Note: the PDK is modified. The flow below ran on IHP SG13G2 with a modified .lib file, in which the cells' delays, pin capacitances and power were randomly rescaled. The results are therefore not those of the original IHP SG13G2. The other PDK files (.lef, .gds, wire RC) are unchanged.

<file path="src/rtl/key_cmd_queue.sv">
`default_nettype none
// ============================================================================
// Module      : key_cmd_queue
// Description : Turns debounced key press/release pulses into command codes
//               (A/S/W/D presses, short and long presses of X) and queues
//               them in a small FIFO with a valid/ready consumer handshake.
// Revision    : 1.0 - initial release
// ============================================================================
module key_cmd_queue #(
    parameter int DEPTH       = 4,
    parameter int LONG_CYCLES = 100000000
) (
    input  logic       clk,
    input  logic       buttom_rst,
    input  logic       sign_pos_A,
    input  logic       sign_pos_S,
    input  logic       sign_pos_W,
    input  logic       sign_pos_D,
    input  logic       sign_pos_X,
    input  logic       sign_neg_X,
    output logic [2:0] cmd_code,
    output logic       cmd_valid,
    input  logic       cmd_ready,
    output logic [4:0] fifo_count,
    output logic       overflow
);

    localparam int c_ADDR_W = $clog2(DEPTH);
    localparam int c_CNT_W  = $clog2(LONG_CYCLES + 1);

    localparam logic [2:0] c_CODE_A       = 3'd1;
    localparam logic [2:0] c_CODE_S       = 3'd2;
    localparam logic [2:0] c_CODE_W       = 3'd3;
    localparam logic [2:0] c_CODE_X_SHORT = 3'd4;
    localparam logic [2:0] c_CODE_D       = 3'd5;
    localparam logic [2:0] c_CODE_X_LONG  = 3'd6;

    typedef enum logic [1:0] {
        ST_IDLE      = 2'd0,
        ST_HELD      = 2'd1,
        ST_LONG_WAIT = 2'd2
    } x_state_t;

    x_state_t               state_q, state_d;
    logic [c_CNT_W-1:0]     cnt_q, cnt_d;
    logic [2:0]             mem_q [DEPTH];
    logic [2:0]             mem_d [DEPTH];
    logic [c_ADDR_W-1:0]    wr_ptr_q, wr_ptr_d;
    logic [c_ADDR_W-1:0]    rd_ptr_q, rd_ptr_d;
    logic [4:0]             count_q, count_d;
    logic                   overflow_q, overflow_d;

    logic                   w_x_evt;
    logic [2:0]             w_x_code;
    logic [2:0]             w_n_evt;
    logic                   w_push;
    logic [2:0]             w_push_code;
    logic                   w_pop;
    logic                   w_full;
    logic                   w_push_ok;

    // X tracker: release is resolved before press so a same-cycle pair
    // closes the old press and then starts a fresh one.
    always_comb begin
        state_d  = state_q;
        cnt_d    = cnt_q;
        w_x_evt  = 1'b0;
        w_x_code = 3'd0;
        case (state_q)
            ST_IDLE: begin
            end
            ST_HELD: begin
                if (cnt_q >= c_CNT_W'(LONG_CYCLES)) begin
                    w_x_evt  = 1'b1;
                    w_x_code = c_CODE_X_LONG;
                    state_d  = sign_neg_X ? ST_IDLE : ST_LONG_WAIT;
                end else if (sign_neg_X) begin
                    w_x_evt  = 1'b1;
                    w_x_code = c_CODE_X_SHORT;
                    state_d  = ST_IDLE;
                end else begin
                    cnt_d = cnt_q + c_CNT_W'(1);
                end
            end
            ST_LONG_WAIT: begin
                if (sign_neg_X) begin
                    state_d = ST_IDLE;
                end
            end
            default: state_d = ST_IDLE;
        endcase
        if (sign_pos_X) begin
            state_d = ST_HELD;
            cnt_d   = c_CNT_W'(1);
        end
    end

    // One push per cycle by fixed priority; extra events and pushes into a
    // full queue (without a simultaneous pop) are lost and flagged.
    always_comb begin
        w_n_evt = 3'(w_x_evt) + 3'(sign_pos_A) + 3'(sign_pos_S)
                + 3'(sign_pos_W) + 3'(sign_pos_D);
        w_push      = (w_n_evt != 3'd0);
        w_push_code = 3'd0;
        if (w_x_evt)         w_push_code = w_x_code;
        else if (sign_pos_A) w_push_code = c_CODE_A;
        else if (sign_pos_S) w_push_code = c_CODE_S;
        else if (sign_pos_W) w_push_code = c_CODE_W;
        else if (sign_pos_D) w_push_code = c_CODE_D;

        w_pop     = (count_q != 5'd0) && cmd_ready;
        w_full    = (count_q == 5'(DEPTH));
        w_push_ok = w_push && (!w_full || w_pop);

        overflow_d = overflow_q || (w_n_evt > 3'd1) || (w_push && w_full && !w_pop);

        mem_d    = mem_q;
        wr_ptr_d = wr_ptr_q;
        rd_ptr_d = rd_ptr_q;
        if (w_push_ok) begin
            mem_d[wr_ptr_q] = w_push_code;
            wr_ptr_d        = wr_ptr_q + c_ADDR_W'(1);
        end
        if (w_pop) begin
            rd_ptr_d = rd_ptr_q + c_ADDR_W'(1);
        end

        case ({w_push_ok, w_pop})
            2'b10:   count_d = count_q + 5'd1;
            2'b01:   count_d = count_q - 5'd1;
            default: count_d = count_q;
        endcase
    end

    // State registers; reset discards tracker, queue and sticky flag.
    always_ff @(posedge clk) begin
        if (buttom_rst) begin
            state_q    <= ST_IDLE;
            cnt_q      <= '0;
            mem_q      <= '{default: 3'd0};
            wr_ptr_q   <= '0;
            rd_ptr_q   <= '0;
            count_q    <= 5'd0;
            overflow_q <= 1'b0;
        end else begin
            state_q    <= state_d;
            cnt_q      <= cnt_d;
            mem_q      <= mem_d;
            wr_ptr_q   <= wr_ptr_d;
            rd_ptr_q   <= rd_ptr_d;
            count_q    <= count_d;
            overflow_q <= overflow_d;
        end
    end

    // Outputs come straight from registers, so no input reaches them combinationally.
    always_comb begin
        cmd_valid  = (count_q != 5'd0);
        cmd_code   = cmd_valid ? mem_q[rd_ptr_q] : 3'd0;
        fifo_count = count_q;
        overflow   = overflow_q;
    end

endmodule
`default_nettype wire

</file>
<file path="config.mk">
export PLATFORM = ihp-sg13g2
export DESIGN_NAME = key_cmd_queue
export DESIGN_NICKNAME = d
export VERILOG_FILES = /design/src/rtl/key_cmd_queue.sv
export SDC_FILE = /design/constraint.sdc
export NUM_CORES = 1
export LEC_CHECK = 0
export ABC_AREA = 0
export BUFFER_PORTS_ARGS = -buffer_cell sg13g2_buf_2
export CAP_MARGIN = 20
export CORE_MARGIN = 35
export CORE_UTILIZATION = 55
export DETAILED_ROUTE_END_ITERATION = 10
export GPL_ROUTABILITY_DRIVEN = 0
export HOLD_SLACK_MARGIN = 0.02
export LIB_FILES = /design/modified/sg13g2_stdcell_typ_1p20V_25C.lib
export PLACE_DENSITY = 0.86
export SYNTH_ARGS = -nofsm -noshare
export SYNTH_HDL_FRONTEND = slang
export SYNTH_SLANG_ARGS = --single-unit
</file>
<file path="constraint.sdc">
create_clock -name clk -period 0.8 [get_ports clk]
set_input_delay 0.08 -clock clk [delete_from_list [all_inputs] [get_ports clk]]
set_output_delay 0.08 -clock clk [all_outputs]
set_load 0.01 [all_outputs]
</file>
<file path="ihp-sg13g2_excerpts/config.mk">
# Some lines of ihp-sg13g2/config.mk
# The design's config.mk overrides what is set with ?=.
export DONT_USE_CELLS += \
sg13g2_lgcp_1 \
sg13g2_sighold \
sg13g2_slgcp_1 \
sg13g2_dfrbp_2
export IO_PLACER_V ?= Metal2
export IO_PLACER_H ?= Metal3
export CORE_MARGIN ?= 17.5
export PLACE_DENSITY ?= 0.65
export MIN_ROUTING_LAYER    ?= Metal2
export MAX_ROUTING_LAYER    ?= Metal5
</file>
<file path="ihp-sg13g2_excerpts/tech.lef">
# Some lines of ihp-sg13g2/lef/sg13g2_tech.lef
LAYER Metal2
  TYPE ROUTING ;
  DIRECTION VERTICAL ;
  PITCH 0.48 ;
  WIDTH 0.20 ;
END Metal2
LAYER Metal3
  TYPE ROUTING ;
  DIRECTION HORIZONTAL ;
  PITCH 0.42 ;
  WIDTH 0.20 ;
END Metal3
LAYER Metal4
  TYPE ROUTING ;
  DIRECTION VERTICAL ;
  PITCH 0.48 ;
  WIDTH 0.20 ;
END Metal4
LAYER Metal5
  TYPE ROUTING ;
  DIRECTION HORIZONTAL ;
  PITCH 0.42 ;
  WIDTH 0.20 ;
END Metal5
# Some lines of ihp-sg13g2/lef/sg13g2_stdcell.lef
SITE CoreSite
  CLASS CORE ;
  SIZE 0.48 BY 3.78 ;
END CoreSite
</file>
<file path="ihp-sg13g2_excerpts/setRC.tcl">
# Some lines of ihp-sg13g2/setRC.tcl
# kohm/um and pF/um, for estimates until the routed wires are extracted.
set_layer_rc -layer Metal2 -resistance 2.53519E-03 -capacitance 1.69121E-04
set_layer_rc -layer Metal3 -resistance 1.54329E-03 -capacitance 1.82832E-04
set_layer_rc -layer Metal4 -resistance 6.31424E-04 -capacitance 1.66454E-04
set_layer_rc -layer Metal5 -resistance 6.84051E-04 -capacitance 8.57431E-05
set_wire_rc -signal -resistance 2.07259E-03 -capacitance 1.73072E-04
set_wire_rc -clock -resistance 2.48603E-03 -capacitance 1.44812E-04
</file>
<file path="ihp-sg13g2_excerpts/modified/cells.lib">
/* modified .lib: these are not the original PDK's values */
/* Excerpt of the modified library that the flow read. Cells: for some kinds of gate, the type with
   the most total area after synthesis (run 1). It also covers part of the worst setup path after
   layout (run 1). Some of that path's arcs have their delay table, with only the index points near
   the path's slews and loads. Where several tables fit an arc's edges, the slowest sets its delay;
   tables that set no delay on this path are left out. The other tables are samples, cut to their
   first index points. Everything else is left out. */
/* /design/modified/sg13g2_stdcell_typ_1p20V_25C.lib (modified) */
library (sg13g2_stdcell_typ_1p20V_25C) {
  delay_model : table_lookup;
  capacitive_load_unit (1,pf);
  leakage_power_unit : "1pW";
  time_unit : "1ns";
  voltage_unit : "1V";
  input_threshold_pct_fall : 50;
  input_threshold_pct_rise : 50;
  nom_voltage : 1.2;
  output_threshold_pct_fall : 50;
  output_threshold_pct_rise : 50;
  slew_lower_threshold_pct_fall : 20;
  slew_lower_threshold_pct_rise : 20;
  slew_upper_threshold_pct_fall : 80;
  slew_upper_threshold_pct_rise : 80;
  power_lut_template (POWER_7x7ds1) {
    variable_1 : input_transition_time;
    variable_2 : total_output_net_capacitance;
  }
  lu_table_template (TIMING_DELAY_7x7ds1) {
    variable_1 : input_net_transition;
    variable_2 : total_output_net_capacitance;
  }
  power_lut_template (passive_POWER_7x1ds1) {
    variable_1 : input_transition_time;
  }
  cell (sg13g2_a21o_2) {
    area : 14.5152;
    pin (X) {
      direction : "output";
      function : "((A1*A2)+B1)";
      timing () {
        related_pin : "A1";
        timing_sense : positive_unate;
        timing_type : combinational;
        when : "!B1";
        cell_fall (TIMING_DELAY_7x7ds1) {
          index_1 ("0.0186, 0.0966");
          index_2 ("0.001, 0.0468");
          values ( \
            "0.083641, 0.138533", \
            "0.105751, 0.160934" \
          );
        }
      }
    }
    pin (A1) {
      direction : "input";
      capacitance : 0.00292772;
    }
    pin (A2) {
      direction : "input";
      capacitance : 0.0029213;
    }
    pin (B1) {
      direction : "input";
      capacitance : 0.00277602;
    }
  }
  cell (sg13g2_a21oi_1) {
    area : 9.072;
    cell_leakage_power : 95.0159;
    pin (Y) {
      direction : "output";
      function : "!((A1*A2)+B1)";
    }
    pin (A1) {
      direction : "input";
      capacitance : 0.00304406;
    }
    pin (A2) {
      direction : "input";
      capacitance : 0.00307998;
    }
    pin (B1) {
      direction : "input";
      capacitance : 0.00290707;
    }
  }
  cell (sg13g2_and2_1) {
    area : 9.072;
    cell_leakage_power : 121.097;
    pin (X) {
      direction : "output";
      function : "(A*B)";
      timing () {
        related_pin : "B";
        timing_sense : positive_unate;
        timing_type : combinational;
        cell_fall (TIMING_DELAY_7x7ds1) {
          index_1 ("0.0186, 0.0966");
          index_2 ("0.001, 0.0234");
          values ( \
            "0.0399391, 0.0766773", \
            "0.0632878, 0.100761" \
          );
        }
      }
    }
    pin (A) {
      direction : "input";
      capacitance : 0.00177979;
    }
    pin (B) {
      direction : "input";
      capacitance : 0.00177528;
    }
  }
  cell (sg13g2_buf_1) {
    area : 7.2576;
    cell_leakage_power : 99.2853;
    pin (X) {
      direction : "output";
      function : "A";
      timing () {
        related_pin : "A";
        timing_sense : positive_unate;
        timing_type : combinational;
        cell_fall (TIMING_DELAY_7x7ds1) {
          index_1 ("0.0186, 0.0966, 0.174");
          index_2 ("0.001, 0.0234, 0.039");
          values ( \
            "0.0268761, 0.0550244, 0.0728147", \
            "0.0435955, 0.0724894, 0.0903134", \
            "0.0537647, 0.0833666, 0.101246" \
          );
        }
      }
    }
    pin (A) {
      direction : "input";
      capacitance : 0.00217285;
    }
  }
  cell (sg13g2_dfrbpq_1) {
    area : 48.9888;
    cell_leakage_power : 474.78;
    pin (Q) {
      direction : "output";
      function : "IQ";
      timing () {
        related_pin : "CLK";
        timing_sense : non_unate;
        timing_type : rising_edge;
        cell_fall (TIMING_DELAY_7x7ds1) {
          index_1 ("0.0186, 0.0966, 0.174");
          index_2 ("0.001, 0.0234, 0.039");
          values ( \
            "0.0987424, 0.133836, 0.155988", \
            "0.122812, 0.157986, 0.180226", \
            "0.138993, 0.174148, 0.196364" \
          );
        }
      }
    }
    pin (CLK) {
      direction : "input";
      capacitance : 0.00285277;
      internal_power () {
        rise_power (passive_POWER_7x1ds1) {
          index_1 ("0.0186, 0.0966, 0.174");
          values ( \
            "0.00950025, 0.00916803, 0.00919073" \
          );
        }
      }
    }
    pin (D) {
      direction : "input";
      capacitance : 0.00146221;
    }
    pin (RESET_B) {
      direction : "input";
      capacitance : 0.00523926;
    }
    ff (IQ,IQN) {
      clear : "RESET_B'";
      clocked_on : "CLK";
      next_state : "D";
    }
  }
  cell (sg13g2_inv_1) {
    area : 5.4432;
    cell_leakage_power : 53.5527;
    pin (Y) {
      direction : "output";
      function : "!(A)";
      timing () {
        related_pin : "A";
        timing_sense : negative_unate;
        timing_type : combinational;
        cell_rise (TIMING_DELAY_7x7ds1) {
          index_1 ("0.0186, 0.0966, 0.174");
          index_2 ("0.001, 0.0234");
          values ( \
            "0.0125445, 0.0517871", \
            "0.0242984, 0.0777012", \
            "0.0301702, 0.0982283" \
          );
        }
      }
    }
    pin (A) {
      direction : "input";
      capacitance : 0.0025807;
    }
  }
  cell (sg13g2_mux2_1) {
    area : 18.144;
    cell_leakage_power : 150.267;
    pin (X) {
      direction : "output";
      function : "(!S*A0)+(S*A1)";
      timing () {
        related_pin : "S";
        timing_sense : negative_unate;
        timing_type : combinational;
        when : "(A0 * !A1)";
        cell_fall (TIMING_DELAY_7x7ds1) {
          index_1 ("0.0186, 0.0966");
          index_2 ("0.001, 0.0234");
          values ( \
            "0.105341, 0.15556", \
            "0.130714, 0.180878" \
          );
        }
      }
      internal_power () {
        related_pin : "S";
        rise_power (POWER_7x7ds1) {
          index_1 ("0.0186, 0.0966");
          index_2 ("0.001, 0.0234, 0.039");
          values ( \
            "0.0125259, 0.0130512, 0.0130891", \
            "0.0123999, 0.0128985, 0.0129791" \
          );
        }
      }
    }
    pin (A0) {
      direction : "input";
      capacitance : 0.00236347;
    }
    pin (A1) {
      direction : "input";
      capacitance : 0.00245192;
    }
    pin (S) {
      direction : "input";
      capacitance : 0.00429276;
    }
  }
  cell (sg13g2_nand3_1) {
    area : 9.072;
    cell_leakage_power : 69.7478;
    pin (Y) {
      direction : "output";
      function : "!(A*B*C)";
      timing () {
        related_pin : "A";
        timing_sense : negative_unate;
        timing_type : combinational;
        cell_rise (TIMING_DELAY_7x7ds1) {
          index_1 ("0.0186, 0.0966, 0.174");
          index_2 ("0.001, 0.0234");
          values ( \
            "0.0166521, 0.0581017", \
            "0.0320412, 0.0860392", \
            "0.0396776, 0.10824" \
          );
        }
      }
    }
    pin (A) {
      direction : "input";
      capacitance : 0.00204464;
    }
    pin (B) {
      direction : "input";
      capacitance : 0.00213674;
    }
    pin (C) {
      direction : "input";
      capacitance : 0.00211521;
    }
  }
  cell (sg13g2_nor2_1) {
    area : 7.2576;
    cell_leakage_power : 50.5833;
    pin (Y) {
      direction : "output";
      function : "!(A+B)";
      internal_power () {
        related_pin : "B";
        rise_power (POWER_7x7ds1) {
          index_1 ("0.0186, 0.0966, 0.174");
          index_2 ("0.001, 0.0234");
          values ( \
            "0.00210409, 0.00249764", \
            "0.00202551, 0.00225905", \
            "0.00217066, 0.00223821" \
          );
        }
      }
    }
    pin (A) {
      direction : "input";
      capacitance : 0.00307109;
    }
    pin (B) {
      direction : "input";
      capacitance : 0.00294825;
    }
  }
  cell (sg13g2_nor4_2) {
    area : 21.7728;
    pin (Y) {
      direction : "output";
      function : "!(A+B+C+D)";
      timing () {
        related_pin : "D";
        timing_sense : negative_unate;
        timing_type : combinational;
        cell_rise (TIMING_DELAY_7x7ds1) {
          index_1 ("0.0186, 0.0966");
          index_2 ("0.001, 0.0468");
          values ( \
            "0.0392275, 0.214146", \
            "0.0545184, 0.230285" \
          );
        }
      }
    }
    pin (A) {
      direction : "input";
      capacitance : 0.00581647;
    }
    pin (B) {
      direction : "input";
      capacitance : 0.00577433;
    }
    pin (C) {
      direction : "input";
      capacitance : 0.00572878;
    }
    pin (D) {
      direction : "input";
      capacitance : 0.00558931;
    }
  }
  cell (sg13g2_o21ai_1) {
    area : 9.072;
    cell_leakage_power : 120.308;
    pin (Y) {
      direction : "output";
      function : "!((A1+A2)*B1)";
      timing () {
        related_pin : "A1";
        timing_sense : negative_unate;
        timing_type : combinational;
        cell_rise (TIMING_DELAY_7x7ds1) {
          index_1 ("0.0186, 0.0966, 0.174");
          index_2 ("0.001, 0.0234");
          values ( \
            "0.0507995, 0.169957", \
            "0.0724647, 0.194584", \
            "0.0865518, 0.215661" \
          );
        }
      }
    }
    pin (A1) {
      direction : "input";
      capacitance : 0.00316926;
    }
    pin (A2) {
      direction : "input";
      capacitance : 0.00314016;
    }
    pin (B1) {
      direction : "input";
      capacitance : 0.00301705;
    }
  }
  cell (sg13g2_or2_1) {
    area : 9.072;
    cell_leakage_power : 120.64;
    pin (X) {
      direction : "output";
      function : "(A+B)";
    }
    pin (A) {
      direction : "input";
      capacitance : 0.00199969;
    }
    pin (B) {
      direction : "input";
      capacitance : 0.00186067;
    }
  }
  cell (sg13g2_or3_1) {
    area : 12.7008;
    pin (X) {
      direction : "output";
      function : "(A+B+C)";
      timing () {
        related_pin : "B";
        timing_sense : positive_unate;
        timing_type : combinational;
        cell_fall (TIMING_DELAY_7x7ds1) {
          index_1 ("0.0186, 0.0966");
          index_2 ("0.001, 0.0234, 0.039");
          values ( \
            "0.0883938, 0.140135, 0.166244", \
            "0.107828, 0.159754, 0.186144" \
          );
        }
      }
    }
    pin (A) {
      direction : "input";
      capacitance : 0.00210133;
    }
    pin (B) {
      direction : "input";
      capacitance : 0.00204738;
    }
    pin (C) {
      direction : "input";
      capacitance : 0.00194649;
    }
  }
  cell (sg13g2_tiehi) {
    area : 7.2576;
    cell_leakage_power : 61.5501;
    pin (L_HI) {
      direction : "output";
      function : "1";
    }
  }
  cell (sg13g2_xnor2_1) {
    area : 14.5152;
    cell_leakage_power : 140.232;
    pin (Y) {
      direction : "output";
      function : "!(A^B)";
      timing () {
        related_pin : "A";
        timing_sense : non_unate;
        timing_type : combinational;
        cell_rise (TIMING_DELAY_7x7ds1) {
          index_1 ("0.0186, 0.0966, 0.174");
          index_2 ("0.001, 0.0234");
          values ( \
            "0.0380773, 0.13049", \
            "0.0573565, 0.153008", \
            "0.069333, 0.172457" \
          );
        }
      }
    }
    pin (A) {
      direction : "input";
      capacitance : 0.0053407;
    }
    pin (B) {
      direction : "input";
      capacitance : 0.00483389;
    }
  }
}
</file>
# results with the modified .lib
## Word-level counts from Yosys, hierarchy flattened

Cells that the tools add are included.

- Register bits: 51
- Bits of input ports: 9
- Output and inout port bits: 10

- Add/subtract/negate cells: 9
- Order comparisons: 5
- Equal/unequal tests: 8
- Mux-type cells: 28
- Bitwise logic cells: 4
- Reduce and logical (&&, ||, !) cells: 18

Operator list:

| operator | count |
|---|---|
| 3-bit two-way mux | 12 |
| 27-bit by 1-bit adder with 27-bit output (second input constant) | 1 |
| 27-bit greater-or-equal comparator (second input constant) | 1 |
| 12-bit bitwise mux | 1 |
| 5-bit case mux with 2 select lines | 1 |
| 1-bit two-way mux | 8 |
| 3-bit by 1-bit adder with 3-bit output | 2 |
| 3-bit binary-select mux with 2-bit select | 1 |
| 3-bit demux with 2-bit select | 1 |
| 3-bit greater-or-equal comparator (second input constant) | 2 |
| 2-bit two-way mux | 3 |
| 2-bit != test (second input constant) | 3 |
| 2-bit NOT with 3-bit output | 2 |
| 2-bit case mux with 3 select lines | 1 |
| 3-bit AND reduction | 2 |
| 5-bit by 1-bit adder with 5-bit output (second input constant) | 1 |
| 5-bit by 3-bit == test with 1-bit output (second input constant) | 1 |
| 1-bit logical AND | 5 |
| 5-bit nonzero test | 1 |
| 5-bit by 1-bit subtractor with 5-bit output (second input constant) | 1 |
| 2-bit by 1-bit adder with 2-bit output (second input constant) | 2 |
| 2-bit by 1-bit == test with 1-bit output (second input constant) | 2 |
| 2-bit == test (second input constant) | 2 |
| 2-bit nonzero test | 2 |
| 10 further kinds | 14 |

## Logic depth before layout (Yosys ltp)

Gate-level depths: netlist (run 1).

- Depth after elaboration: 11
- Mapped depth: 9
- Mapped depth without buffers: 6

## Worst setup path before layout (run 1)

No wires, ideal clock.

- Kind: register to register
- From: register cnt_q[9]
- To: register cnt_q[10]
- Setup time: 0.076 ns
- Arrival time: 0.718 ns
- Required time: 0.724 ns
- Path slack: 0.006 ns
- Cell stages (with the launch flop): 10
- Path buffers: 3
- Cells stage by stage: dfrbpq_1 -> nor4_1 -> nand2_1 -> a21o_1 -> buf_4 -> a21o_1 -> buf_2 -> buf_8 -> nor4_2 -> mux2_1

- Cells in the longest elaborated chain, start to end: 3
- Elaborated cells on any way between the ends: 4

RTL lines:

| element | RTL line | text |
|---|---|---|
| start, declared | 45 | `logic [c_CNT_W-1:0] cnt_q, cnt_d;` |
| start signal, assigned | 147 | `cnt_q <= cnt_d;` |
| 27-bit greater-or-equal comparator | 73 | `if (cnt_q >= c_CNT_W'(LONG_CYCLES)) begin` |
| 1-bit NOT (no line) | n/a |  |
| 3-bit AND reduction (no line) | n/a |  |

Several ways; a longest one is shown, not always the timed one.
A chain may end at the register's enable or synchronous reset.

## Worst setup path after layout (run 1)

- From: register cnt_q[17]
- To: register cnt_q[11]

- Cells in the longest elaborated chain, start to end: 3

RTL lines:

| element | RTL line |
|---|---|
| 27-bit greater-or-equal comparator | 73 |
| 1-bit NOT (no line) | n/a |
| 3-bit AND reduction (no line) | n/a |

Every way passes these cells.

## Cells and area after synthesis (run 1), for the excerpt's cell types

Instances and area:

| cell | count | area (um^2) |
|---|---|---|
| dfrbpq_1 | 51 | 2,498.4 |
| mux2_1 | 29 | 526.2 |
| nor2_1 | 44 | 319.3 |
| and2_1 | 27 | 244.9 |
| nand3_1 | 22 | 199.6 |
| a21oi_1 | 21 | 190.5 |
| o21ai_1 | 13 | 117.9 |
| buf_1 | 16 | 116.1 |
| nor4_2 | 5 | 108.9 |
| inv_1 | 19 | 103.4 |
| or2_1 | 4 | 36.3 |
| xnor2_1 | 2 | 29.0 |
| or3_1 | 2 | 25.4 |
| tiehi | 1 | 7.3 |
| types not in the excerpt (21) | 111 | 1,320.8 |
| all cells | 367 | 5,844.1 |

## Slew, load and delay along the final worst setup path (run 1)

Extracted parasitics: loads include the wires, and delays are computed at the effective capacitance, not at the whole load.

- Kind: register to register
- Clock arrival at the launching flip-flop: 0.1083 ns

Arcs:

| cell | pins | edges | input wire delay (ns) | slew at the input (ns) | fanout | load capacitance (pF) | arc delay (ns) |
|---|---|---|---|---|---|---|---|
| dfrbpq_1 | CLK -> Q | rise -> fall | 0.0000 | 0.0259 | 2 | 0.0049 | 0.1071 |
| and2_1 | B -> X | fall -> fall | 0.0000 | 0.0159 | 2 | 0.0081 | 0.0508 |
| or3_1 | B -> X | fall -> fall | 0.0001 | 0.0227 | 2 | 0.0132 | 0.1176 |
| a21o_1 | B1 -> X | fall -> fall | 0.0001 | 0.0444 | 3 | 0.0115 | 0.0945 |
| a21o_2 | A1 -> X | fall -> fall | 0.0001 | 0.0369 | 3 | 0.0157 | 0.1064 |
| buf_4 | A -> X | fall -> fall | 0.0002 | 0.0345 | 4 | 0.0280 | 0.0451 |
| buf_1 | A -> X | fall -> fall | 0.0003 | 0.0180 | 1 | 0.0073 | 0.0346 |
| nor4_2 | D -> Y | fall -> rise | 0.0001 | 0.0162 | 1 | 0.0078 | 0.0648 |
| mux2_1 | S -> X | rise -> fall | 0.0001 | 0.0802 | 1 | 0.0070 | 0.1388 |

- Arrival time: 0.8691 ns
- Required time: 0.8344 ns
- Path slack: -0.0347 ns

# results with the modified .lib
==> results of run 1 <==
[critical path, stage by stage (launching register included)]
cell and delay [ns]:
dfrbpq_1 0.11, and2_1 0.05, or3_1 0.12, a21o_1 0.09
a21o_2 0.11, buf_4 0.05, buf_1 0.03, nor4_2 0.06
mux2_1 0.14
[registers in the layout, summed over array words and instances (netlist names)]
signal      flops
cnt_q          27
fifo_count      5
mem_q          12
overflow        1
rd_ptr_q        2
state_q         2
wr_ptr_q        2
[cell usage in the layout, fill, tap and decap left out, types with 2 or more instances in the layout]
cell,n
buf_1,64
mux2_1,29
nor4_2,8
nand3b_1,7
a21oi_1,15
nand3_1,22
nand2_1,15
xor2_1,2
a221oi_1,10
a21o_1,4
dfrbpq_1,44
nor3_1,6
dfrbpq_2,7
mux4_1,3
nor2b_1,6
nor2_1,43
nand4_1,3
nand2b_1,4
nor4_1,2
a22oi_1,2
or2_1,4
inv_1,24
buf_8,5
nor3_2,17
buf_4,14
xnor2_1,2
o21ai_1,13
buf_2,37
or3_1,2
and2_1,27
a21oi_2,8
and3_1,3
and4_1,9
tiehi,51
[area by class of cell]
class	instances	area, um2
multi-input combinational	271	3190
fill	433	2780
sequential	51	2510
timing repair buffer	111	991
tie	51	370
clock buffer	9	131
inverter	19	103
clock inverter	5	27.2
[final timing paths]
check / to / slack, ns / start
setup / recovery: cnt_q[11] / -0.03 / cnt_q[17]
hold / removal: state_q[0] / 0.07 / buttom_rst
setup reg to reg: cnt_q[11] / -0.03 / cnt_q[17]
hold reg to reg: mem_q[11] / 0.19 / mem_q[11]
[cells by family (layout without fill, tap and decap cells)]
| family | count (synthesis) | after routing |
|---|---|---|
| simple gates | 182 | 182 |
| other cells | 1 | 51 |
| xor+xnor | 4 | 4 |
| flops | 51 | 51 |
| buf+inv | 44 | 144 |
| compound gates | 53 | 53 |
| mux | 32 | 32 |
[power groups by stage]
stage	Combinational (mW)	Sequential (mW)	Clock, mW
detailed placement	0.693	3.18	0
CTS	0.699	3.16	1.08
global route	0.849	3.17	1.17
global placement	0.671	3.17	0
floorplan	0.498	3.16	0
finish	0.783	3.16	1.05
[synthesized netlist by cell type (3+ instances only)]
master	n
nor4_2	5
and2_1	27
o21ai_1	13
dfrbpq_1	51
mux4_1	3
or2_1	4
and3_1	3
buf_1	16
nor4_1	5
nor3_1	21
a21oi_1	21
nand3b_1	7
mux2_1	29
nand2b_1	4
nand2_1	16
nand4_1	3
inv_1	19
a221oi_1	10
nand3_1	22
nor2b_1	6
buf_2	6
a21o_1	5
and4_1	9
nor2_1	44
[what timing repair did]
action / CTS / global route
resized for setup: 16 / 45
setup endpoints to repair: 37 / 42
pin swaps: 11 / 34
setup buffers: 5 / 21
[per-layer routing]
| metal | GRT usage [%] | share of wire (%) | vias up |
|---|---|---|---|
| Metal3 | 7.77 | 41 | 140 |
| Metal2 | 12.4 | 52 | 1402 |
| Metal1 | - | - | 1584 |
| Metal4 | 0.172 | 7.8 | 0 |
| Metal5 | 0 | 0 | - |
==> out/results.tsv, run 1 <==
stage	metric	value	unit
timing	hold_ws	0.0657	ns
drt	detailed-route wire length per cell	23.7	um
setup_path	crit path max fanout	4	
drt	first-pass iteration count of the detailed router	6	
timing	post-route minimum period	0.835	ns
yosys	mux cell area share after synthesis	11.0	%
timing	count of pins over their slew limit	0	
yosys	Primary FF master, synth	dfrbpq_1	
timing	Peak Freq	1.20	GHz
cts	total CTS buffers	9	
yosys	most area-hungry cell type in the Yosys netlist	dfrbpq_1	
placed_design	DP Cell Count	477	
power	VDD IR-drop max	11600	uV
setup_path	WS Path Type	register to register	
cts	Worst-path clk slew	0.03	ns
yosys	Distinct cells, synth	35	
cts	# hold bufs at CTS	0	
setup_path	Setup crit end kind	register	
power	switching power share of the total	20.3	%
global_route	Total GRT Usage	4.96	%
outcome	status	finished with violations	
global_route	initial antenna violation count	0	
drt	final wirelength	12300	um
setup_path	cells on worst reg2reg path	8	
yosys	Mapped Cells	367	
cts	CTS tree	built	
timing	Setup Skew	0.00283	ns
global_route	vias in the first global route	3005	
yosys	compound-cell area share of the yosys netlist	9.72	%
finish	Antenna diodes	0	
drt	Vias/cell	6.05	
cts	CTS H-tree depth	3	
global_route	first-pass GRT wire length	18000	um
cts	CTS Sinks	51	
power	sequential power share	63.3	%
placed_design	number of buffers added on ports	18	
finish	fin util	72.5	%
flow_run	max-cap violations	0	
timing	Fin. Hold Viols	0	
die	full die area	0.0300	mm2
yosys	xor-xnor portion of the synthesized cell area	0.993	%
cts	clk buf depth	2	
timing	unrepaired setup endpoints after global routing	yes	
placed_design	dpl hpwl	8540	um
finish	fin cells	517	
die	Die H	173	um
timing	actual slew at the worst max-slew pin	0.198	ns
yosys	register area share after synthesis	42.8	%
yosys	Syn Area/Cell	15.9	um2
worst_hold_path	HP Class	input port to register	
power	clock power share	21.0	%
finish	design area	0.00732	mm2
die	Tapcells	0	
yosys	Yosys warnings	1	
yosys	flops & latches, synth	51	
drt	DR iter-0 viols	265	
drt	WL Metal4	956	um
yosys	post-synthesis simple-gate area fraction	29.7	%
timing	Slew Limit Headroom	92.1	%
timing	pins over their fanout limit	0	
placed_design	worst slack at placement	-0.0609	ns
drt	wl on Metal2	6320	um
placed_design	placed inst area	0.00665	mm2
power	Internal	3.98	mW
global_route	pin count of the biggest net entering global routing	9	
yosys	post-synthesis cell area	0.00584	mm2
power	Design Power	4.99	mW
worst_hold_path	hold-critical path depth	2	
global_route	grt total ovfl	0	
cts	worst skew pair latency	0.11	ns
die	IO Pins	19	
timing	final setup vio count	24	
finish	fraction of layout cells with a size suffix above 1	19.5	%
drt	total number of vias	3126	
drt	DRT antenna net count	0	
yosys	ranking of synthesized cells by area	dfrbpq_1 (43%), mux2_1 (9.0%), nor2_1 (5.5%)	
cts	CTS root buf	buf_4	
power	Psw	1.02	mW
finish	Area Overhead vs Synth	25.2	%
timing	crit share post-route	104	%
outcome	failing checks	negative setup slack	
timing	Setup TNS	-0.283	ns
drt	DRC Markers	0	
die	site row count	26	
timing	setup ws final	-0.0347	ns
power	PwrDens	682	mW/mm2
drt	Metal3 wire length	4990	um
yosys	top-area cell type share of the netlist area	42.8	%
power	Logic pwr share	15.7	%
setup_path	Req. time, crit path	0.83	ns
setup_path	Startpoint Class	register	
setup_path	Data arrival, critical path	0.87	ns
die	Core Region	0.0101	mm2
power	cell leakage power	213	nW
die	starting density of the core	57.9	%
die	Die W	173	um
yosys	largest family of logic cells by synthesized area	simple AND/OR/NAND/NOR gates	
finish	nets@finish	523	
Note: power is estimated with default switching activity, not from simulation.
==> run 2, diff against run 1 <==
Settings changed: ABC_AREA 0 to 1, CORE_UTILIZATION 55 to 54, CTS_CLUSTER_SIZE from default to 7, PLACE_DENSITY 0.86 to 0.85.
# results with the modified .lib
==> run 2 against run 1 <==
  * The run still ends with negative setup slack unresolved
  * Cell area shrank 2.5%
  * Worst hold slack worse by 0.0029 ns
  * Synthesized cell count up 2.5%
  * Register-to-register slack got worse by 0.15 ns
  * Via count rose by 5.1%
  * Combinational power up 140%
  * Total power grew 28%
  * Maximum frequency is 15% lower
  * Non-clock buffer count is 53 higher
  * Cell count increased by 15%
  * Core utilization up 5.0 points
  * Sequential share of layout area is 0.78 points higher
  * Critical path type unchanged
  * Critical endpoint is now cnt_q[20]
  * Largest power group unchanged
==> out/results.tsv, run 2 <==
stage	metric	value	unit
outcome	status	finished with violations	
outcome	failing checks	negative setup slack	
global_route	grt total ovfl	0	
timing	Setup Skew	0.00494	ns
cts	# hold bufs at CTS	0	
power	clock power share	16.5	%
setup_path	crit path max fanout	2	
drt	Vias/cell	5.50	
setup_path	reg-to-reg endpoint	cnt_q[20]	
timing	actual slew at the worst max-slew pin	0.188	ns
drt	DR iter-0 viols	293	
flow_run	max-cap violations	0	
yosys	Yosys warnings	1	
yosys	most frequent cell after synthesis	inv_1	
power	Design Power	6.38	mW
drt	first-pass iteration count of the detailed router	5	
yosys	register area share after synthesis	48.3	%
die	Tapcells	0	
yosys	post-synthesis cell area	0.00517	mm2
cts	clk buf depth	2	
global_route	vias in the first global route	3032	
global_route	first-pass GRT wire length	18700	um
cts	total CTS buffers	9	
yosys	most area-hungry cell type in the Yosys netlist	dfrbpq_1	
die	full die area	0.0282	mm2
finish	most frequent cells in the layout	buf_1 (126), inv_1 (75), tiehi (51), dfrbpq_1 (48), buf_2 (35)	
yosys	Syn Area/Cell	13.7	um2
cts	Worst-path clk slew	0.03	ns
yosys	Primary FF master, synth	dfrbpq_1	
power	Internal	4.66	mW
worst_hold_path	HP Class	input port to register	
setup_path	r2r setup slk	-0.18	ns
worst_hold_path	Worst Min Path Start	buttom_rst	
yosys	flops & latches, synth	51	
drt	detailed-route wire length per cell	20.7	um
timing	setup ws final	-0.185	ns
worst_hold_path	hold-critical path depth	2	
timing	pins over their fanout limit	0	
drt	DRC Markers	0	
power	VDD IR-drop max	9780	uV
die	starting density of the core	56.1	%
setup_path	Max stage delay on crit path	0.11	ns
timing	post-route minimum period	0.985	ns
cts	CTS root buf	buf_4	
cts	worst skew pair latency	0.11	ns
timing	Fin. Hold Viols	0	
setup_path	r2r startpoint	cnt_q[1]	
setup_path	Startpoint Class	register	
timing	count of pins over their slew limit	0	
timing	crit share post-route	123	%
timing	final setup vio count	42	
finish	most common cell after layout, fill and taps aside	buf_1	
yosys	Mapped Cells	376	
finish	Antenna diodes	0	
die	IO Pins	19	
yosys	Distinct cells, synth	30	
drt	final wirelength	12400	um
drt	DRT antenna net count	0	
setup_path	slowest cell on the critical path	dfrbpq_1	
finish	nets@finish	603	
cts	CTS H-tree depth	3	
finish	Fill cells	359	
cts	CTS tree	built	
yosys	commonest cells in the netlist	inv_1 (74), dfrbpq_1 (51), nand2_1 (50)	
timing	unrepaired setup endpoints after global routing	yes	
power	cell leakage power	172	nW
global_route	Total GRT Usage	5.69	%
yosys	top-area cell type share of the netlist area	48.3	%
placed_design	number of buffers added on ports	18	
drt	total number of vias	3284	
power	Logic pwr share	30.0	%
cts	CTS Sinks	51	
finish	max FFs per register	27	
die	Core Region	0.00921	mm2
finish	Biggest register	cnt_q	
power	Psw	1.72	mW
finish	fraction of layout cells with a size suffix above 1	21.3	%
power	PwrDens	893	mW/mm2
setup_path	CP delay by family, top	simple AND/OR/NAND/NOR gates	
setup_path	most frequent CP cell	nor2_2	
die	site row count	25	
setup_path	CP bufs+invs	3	
die	Die W	168	um
timing	Slew Limit Headroom	92.5	%
setup_path	crit-path cells	nand3_1 -> nor2_2 -> nand2_2 -> nor2_2 -> nand2_2 -> nor2_2 -> nand3_1 -> nor2b_2 -> nand2_2 -> nor3_2 -> nand4_1 -> buf_2 -> nor2_2 -> buf_1 -> and3_1 -> buf_1 -> nor3_1	
setup_path	Data arrival, critical path	1.02	ns
setup_path	cells on worst reg2reg path	17	
die	Die H	168	um
power	switching power share of the total	27.0	%
finish	Area Overhead vs Synth	38.0	%
global_route	initial antenna violation count	0	
power	sequential power share	53.5	%
placed_design	dpl hpwl	7200	um
timing	Peak Freq	1.02	GHz
setup_path	Req. time, crit path	0.83	ns
global_route	pin count of the biggest net entering global routing	9	
yosys	ranking of synthesized cells by area	dfrbpq_1 (48%), inv_1 (7.8%), nand2_1 (7.0%)	
worst_hold_path	Hold Path Sink	fifo_count[4]	
setup_path	Setup crit end kind	register	
timing	hold_ws	0.0628	ns
setup_path	WS Path Type	register to register	
[run 2: cell types whose count changed in the layout (fill, tap and decap cells not counted), sizes merged, moves of 9 or more]
| cell | change |
|---|---|
| a221oi | -9 |
| and2 | -24 |
| and4 | -10 |
| buf | +53 |
| inv | +58 |
| mux2 | -29 |
| nand2 | +46 |
| nand2b | +9 |
| nor2 | -10 |
| nor3 | -11 |
| nor4 | -9 |
| o21ai | +20 |
[run 2: kinds of logic (layout without fill, tap and decap cells)]
family / after synthesis / in the layout / synth area share [%]
buffers and inverters: 84 / 255 / 9.41
DFF: 51 / 51 / 48.3
AOI/OAI and AO/OA: 65 / 65 / 11.7
other: 1 / 51 / 0.140
xor gates and xnor gates: 5 / 5 / 1.40
and+or+nand+nor: 170 / 170 / 29.1
[run 2: power groups by stage]
stage / Sequential (mW) / Clock, mW / Combinational (mW)
after detailed placement: 3.42 / 0 / 1.52
after global routing: 3.44 / 1.16 / 2.09
after floorplan: 3.43 / 0 / 0.883
after CTS: 3.40 / 1.07 / 1.70
after global placement: 3.41 / 0 / 1.48
final: 3.41 / 1.05 / 1.91
[run 2: cell type report]
type / instances / area, um2 / share of cell area (%)
clock inverter: 5 / 27.2 / 0.381
multi-input combinational: 240 / 2380 / 33.4
inverter: 77 / 435 / 6.10
tie: 51 / 370 / 5.19
timing repair buffer: 164 / 1280 / 18.0
clock buffer: 9 / 131 / 1.83
sequential: 51 / 2500 / 35.1
[run 2: worst reg2reg max path, stage by stage, from the launching register on]
cell and delay [ns]:
dfrbpq_1 0.11, nand3_1 0.07, nor2_2 0.04, nand2_2 0.04, nor2_2 0.04, nand2_2 0.04, nor2_2 0.03, nand3_1 0.07
nor2b_2 0.05, nand2_2 0.03, nor3_2 0.07, nand4_1 0.06, buf_2 0.05, nor2_2 0.03, buf_1 0.04, and3_1 0.08
buf_1 0.04, nor3_1 0.02
[run 2: metrics by stage]
step / worst slack [ns] / setup TNS, ns / cell area [um2] / util, % / std cells
CTS: -0.104 / -1.70 / 6970 / 75.7 / 593
detailed placement: -0.118 / -1.69 / 6180 / 67.2 / 509
finish: -0.185 / -3.65 / 7140 / 77.5 / 597
global placement: -0.0528 / -0.623 / 6180 / 67.2 / 509
floorplan: -0.0271 / -0.112 / 5530 / - / 426
global route: -0.270 / -6.13 / 7140 / 77.5 / 597
[run 2: per-layer routing]
metal	wire length (um)	part of all wire (%)	GRT usage [%]	vias to the layer above
Metal1	-	-	-	1619
Metal2	6910	56	16.2	1457
Metal3	4180	34	7.19	205
Metal4	1270	10	0.433	3
Metal5	12	0.097	0	-
[run 2: worst max path at each step]
stage                      to     start  cells past startpoint
floorplan           cnt_q[24]  cnt_q[1]                     16
global placement    cnt_q[24]  cnt_q[0]                     17
detailed placement  cnt_q[24]  cnt_q[2]                     17
CTS                 cnt_q[24]  cnt_q[1]                     17
global route        cnt_q[24]  cnt_q[1]                     17
finish              cnt_q[20]  cnt_q[1]                     17
[run 2: repair_timing]
action	4_1_cts	5_1_grt
pin swaps	13	17
setup endpoints to repair	29	46
gates resized for setup	35	28
setup buffers	73	15
endpoints found under the hold margin	0	0
==> run 3, diff against run 2 <==
Settings changed: CORE_MARGIN 35 to default, RECOVER_POWER from default to 100.
# results with the modified .lib
==> run 3 against run 2 <==
  * The run still ends with negative setup slack unresolved
  * Die area fell by 37%
  * Clock-buffer cell count did not move
  * Core utilization barely moved
  * Maximum frequency rose by 2.0%
  * Via count fell by 1.5%
  * Cell area barely moved
  * Setup slack improved by 0.019 ns
  * Wire length fell by 5.0%
  * Highest routed layer unchanged
==> out/results.tsv, run 3 (synthesis gave the netlist of run 2 again) <==
stage	metric	value	unit
global_route	first-pass GRT wire length	17300	um
setup_path	Data arrival, critical path	1.00	ns
finish	Biggest register	cnt_q	
finish	Antenna diodes	0	
setup_path	Max stage delay on crit path	0.12	ns
power	Internal	4.57	mW
cts	CTS H-tree depth	3	
power	VDD IR-drop max	10700	uV
flow_run	max-cap violations	0	
finish	fin util	77.5	%
timing	post-route minimum period	0.966	ns
timing	setup ws final	-0.166	ns
finish	FF/Latch Area	0.00251	mm2
timing	unrepaired setup endpoints after global routing	yes	
global_route	pin count of the biggest net entering global routing	9	
finish	fraction of layout cells with a size suffix above 1	25.2	%
cts	CTS Sinks	51	
setup_path	Startpoint Class	register	
power	sequential power share	54.2	%
outcome	status	finished with violations	
drt	DRC Markers	0	
power	Design Power	6.28	mW
setup_path	CP delay by family, top	simple AND/OR/NAND/NOR gates	
drt	detailed-route wire length per cell	20.2	um
timing	crit share post-route	121	%
setup_path	crit-path cells	nand3_1 -> nor2_2 -> nand2_2 -> nor2_2 -> nand2_2 -> nor2_2 -> nand3_1 -> buf_2 -> nor2b_2 -> nand2_2 -> nor3_2 -> nand4_1 -> buf_2 -> nor2_2 -> and3_1 -> buf_1 -> nor3_2	
finish	nets@finish	589	
cts	worst skew pair latency	0.11	ns
power	Logic pwr share	28.6	%
setup_path	crit path max fanout	3	
drt	wl on Metal2	6570	um
timing	final setup vio count	42	
cts	clk buf depth	2	
drt	DR iter-0 viols	337	
setup_path	WS Path Type	register to register	
drt	Vias/cell	5.55	
die	full die area	0.0176	mm2
cts	Worst-path clk slew	0.02	ns
drt	first-pass iteration count of the detailed router	4	
power	clock power share	17.2	%
timing	actual slew at the worst max-slew pin	0.203	ns
setup_path	slowest cell on the critical path	dfrbpq_1	
drt	final wirelength	11800	um
die	IO Pins	19	
timing	hold_ws	0.0680	ns
cts	CTS tree	built	
die	Tapcells	0	
global_route	initial antenna violation count	0	
setup_path	most frequent CP cell	nor2_2	
drt	DRT antenna net count	0	
finish	area of the multi-input gates	0.00241	mm2
global_route	vias in the first global route	2883	
power	cell leakage power	178	nW
cts	total CTS buffers	9	
timing	Slew Limit Headroom	91.9	%
finish	Area Overhead vs Synth	38.0	%
die	Core Region	0.00921	mm2
global_route	Total GRT Usage	8.58	%
finish	Fill cells	347	
drt	WL Metal4	1400	um
timing	Peak Freq	1.04	GHz
cts	CTS root buf	buf_4	
power	PwrDens	880	mW/mm2
die	Die H	133	um
finish	most frequent cells in the layout	buf_1 (108), inv_1 (71), tiehi (51), dfrbpq_1 (46), nand2_2 (36)	
timing	pins over their fanout limit	0	
placed_design	number of buffers added on ports	18	
worst_hold_path	HP Class	input port to register	
outcome	failing checks	negative setup slack	
power	Psw	1.71	mW
timing	Fin. Hold Viols	0	
drt	Metal3 wire length	3730	um
global_route	grt total ovfl	0	
die	starting density of the core	56.1	%
timing	Setup Skew	0.00351	ns
finish	most common cell after layout, fill and taps aside	buf_1	
setup_path	Req. time, crit path	0.84	ns
drt	total number of vias	3236	
power	switching power share of the total	27.2	%
die	Die W	133	um
die	site row count	25	
setup_path	Setup crit end kind	register	
placed_design	dpl hpwl	6910	um
setup_path	CP bufs+invs	3	
timing	count of pins over their slew limit	0	
finish	max FFs per register	27	
## run 3: layout make-up
type	instances	share of cell area [%]
clock buffers	9	1.83
clock inverters	5	0.381
inverters	77	6.26
multi-input cells	240	33.8
flip-flops and latches	51	35.1
tie cells	51	5.19
repair buffers	150	17.4
## run 3: timing repair
action	4_1_cts	5_1_grt
resized for setup	35	62
setup buffers	56	42
setup endpoints to repair	29	47
pin swaps	23	38
hold buffers	0	0
gates cloned	0	0
## run 3: worst paths after layout
kind / cells past startpoint / slack, ns / startpoint / endpoint
hold reg to reg: 2 / 0.18 / mem_q[4] / mem_q[4]
setup / recovery: 17 / -0.17 / cnt_q[1] / cnt_q[20]
hold / removal: 2 / 0.07 / buttom_rst / overflow
setup reg to reg: 17 / -0.17 / cnt_q[1] / cnt_q[20]
## run 3: power by group through the flow
stage	Combinational [mW]	Clock, mW	Sequential [mW]
detailed placement	1.50	0	3.42
floorplan	0.883	0	3.43
CTS	1.66	1.09	3.40
global placement	1.44	0	3.41
finish	1.80	1.08	3.41
global route	1.98	1.19	3.42
## run 3: through the flow
| stage | TNS, ns | std cells | area [um2] | worst slack, ns |
|---|---|---|---|---|
| 6_report | -3.49 | 583 | 7130 | -0.166 |
| 2_1_floorplan | -0.112 | 426 | 5530 | -0.0271 |
| 5_1_grt | -6.78 | 583 | 7130 | -0.249 |
| 3_3_place_gp | -0.710 | 507 | 6170 | -0.0617 |
| 3_5_place_dp | -1.54 | 507 | 6170 | -0.0997 |
| 4_1_cts | -1.70 | 572 | 6830 | -0.0850 |
## run 3: layer usage
metal | share of wire, % | global-route usage, % | up-vias
Metal2 | 56 | 25.0 | 1426
Metal5 | 0.47 | 0 | -
Metal1 | - | - | 1587
Metal3 | 32 | 9.74 | 216
Metal4 | 12 | 1.82 | 7
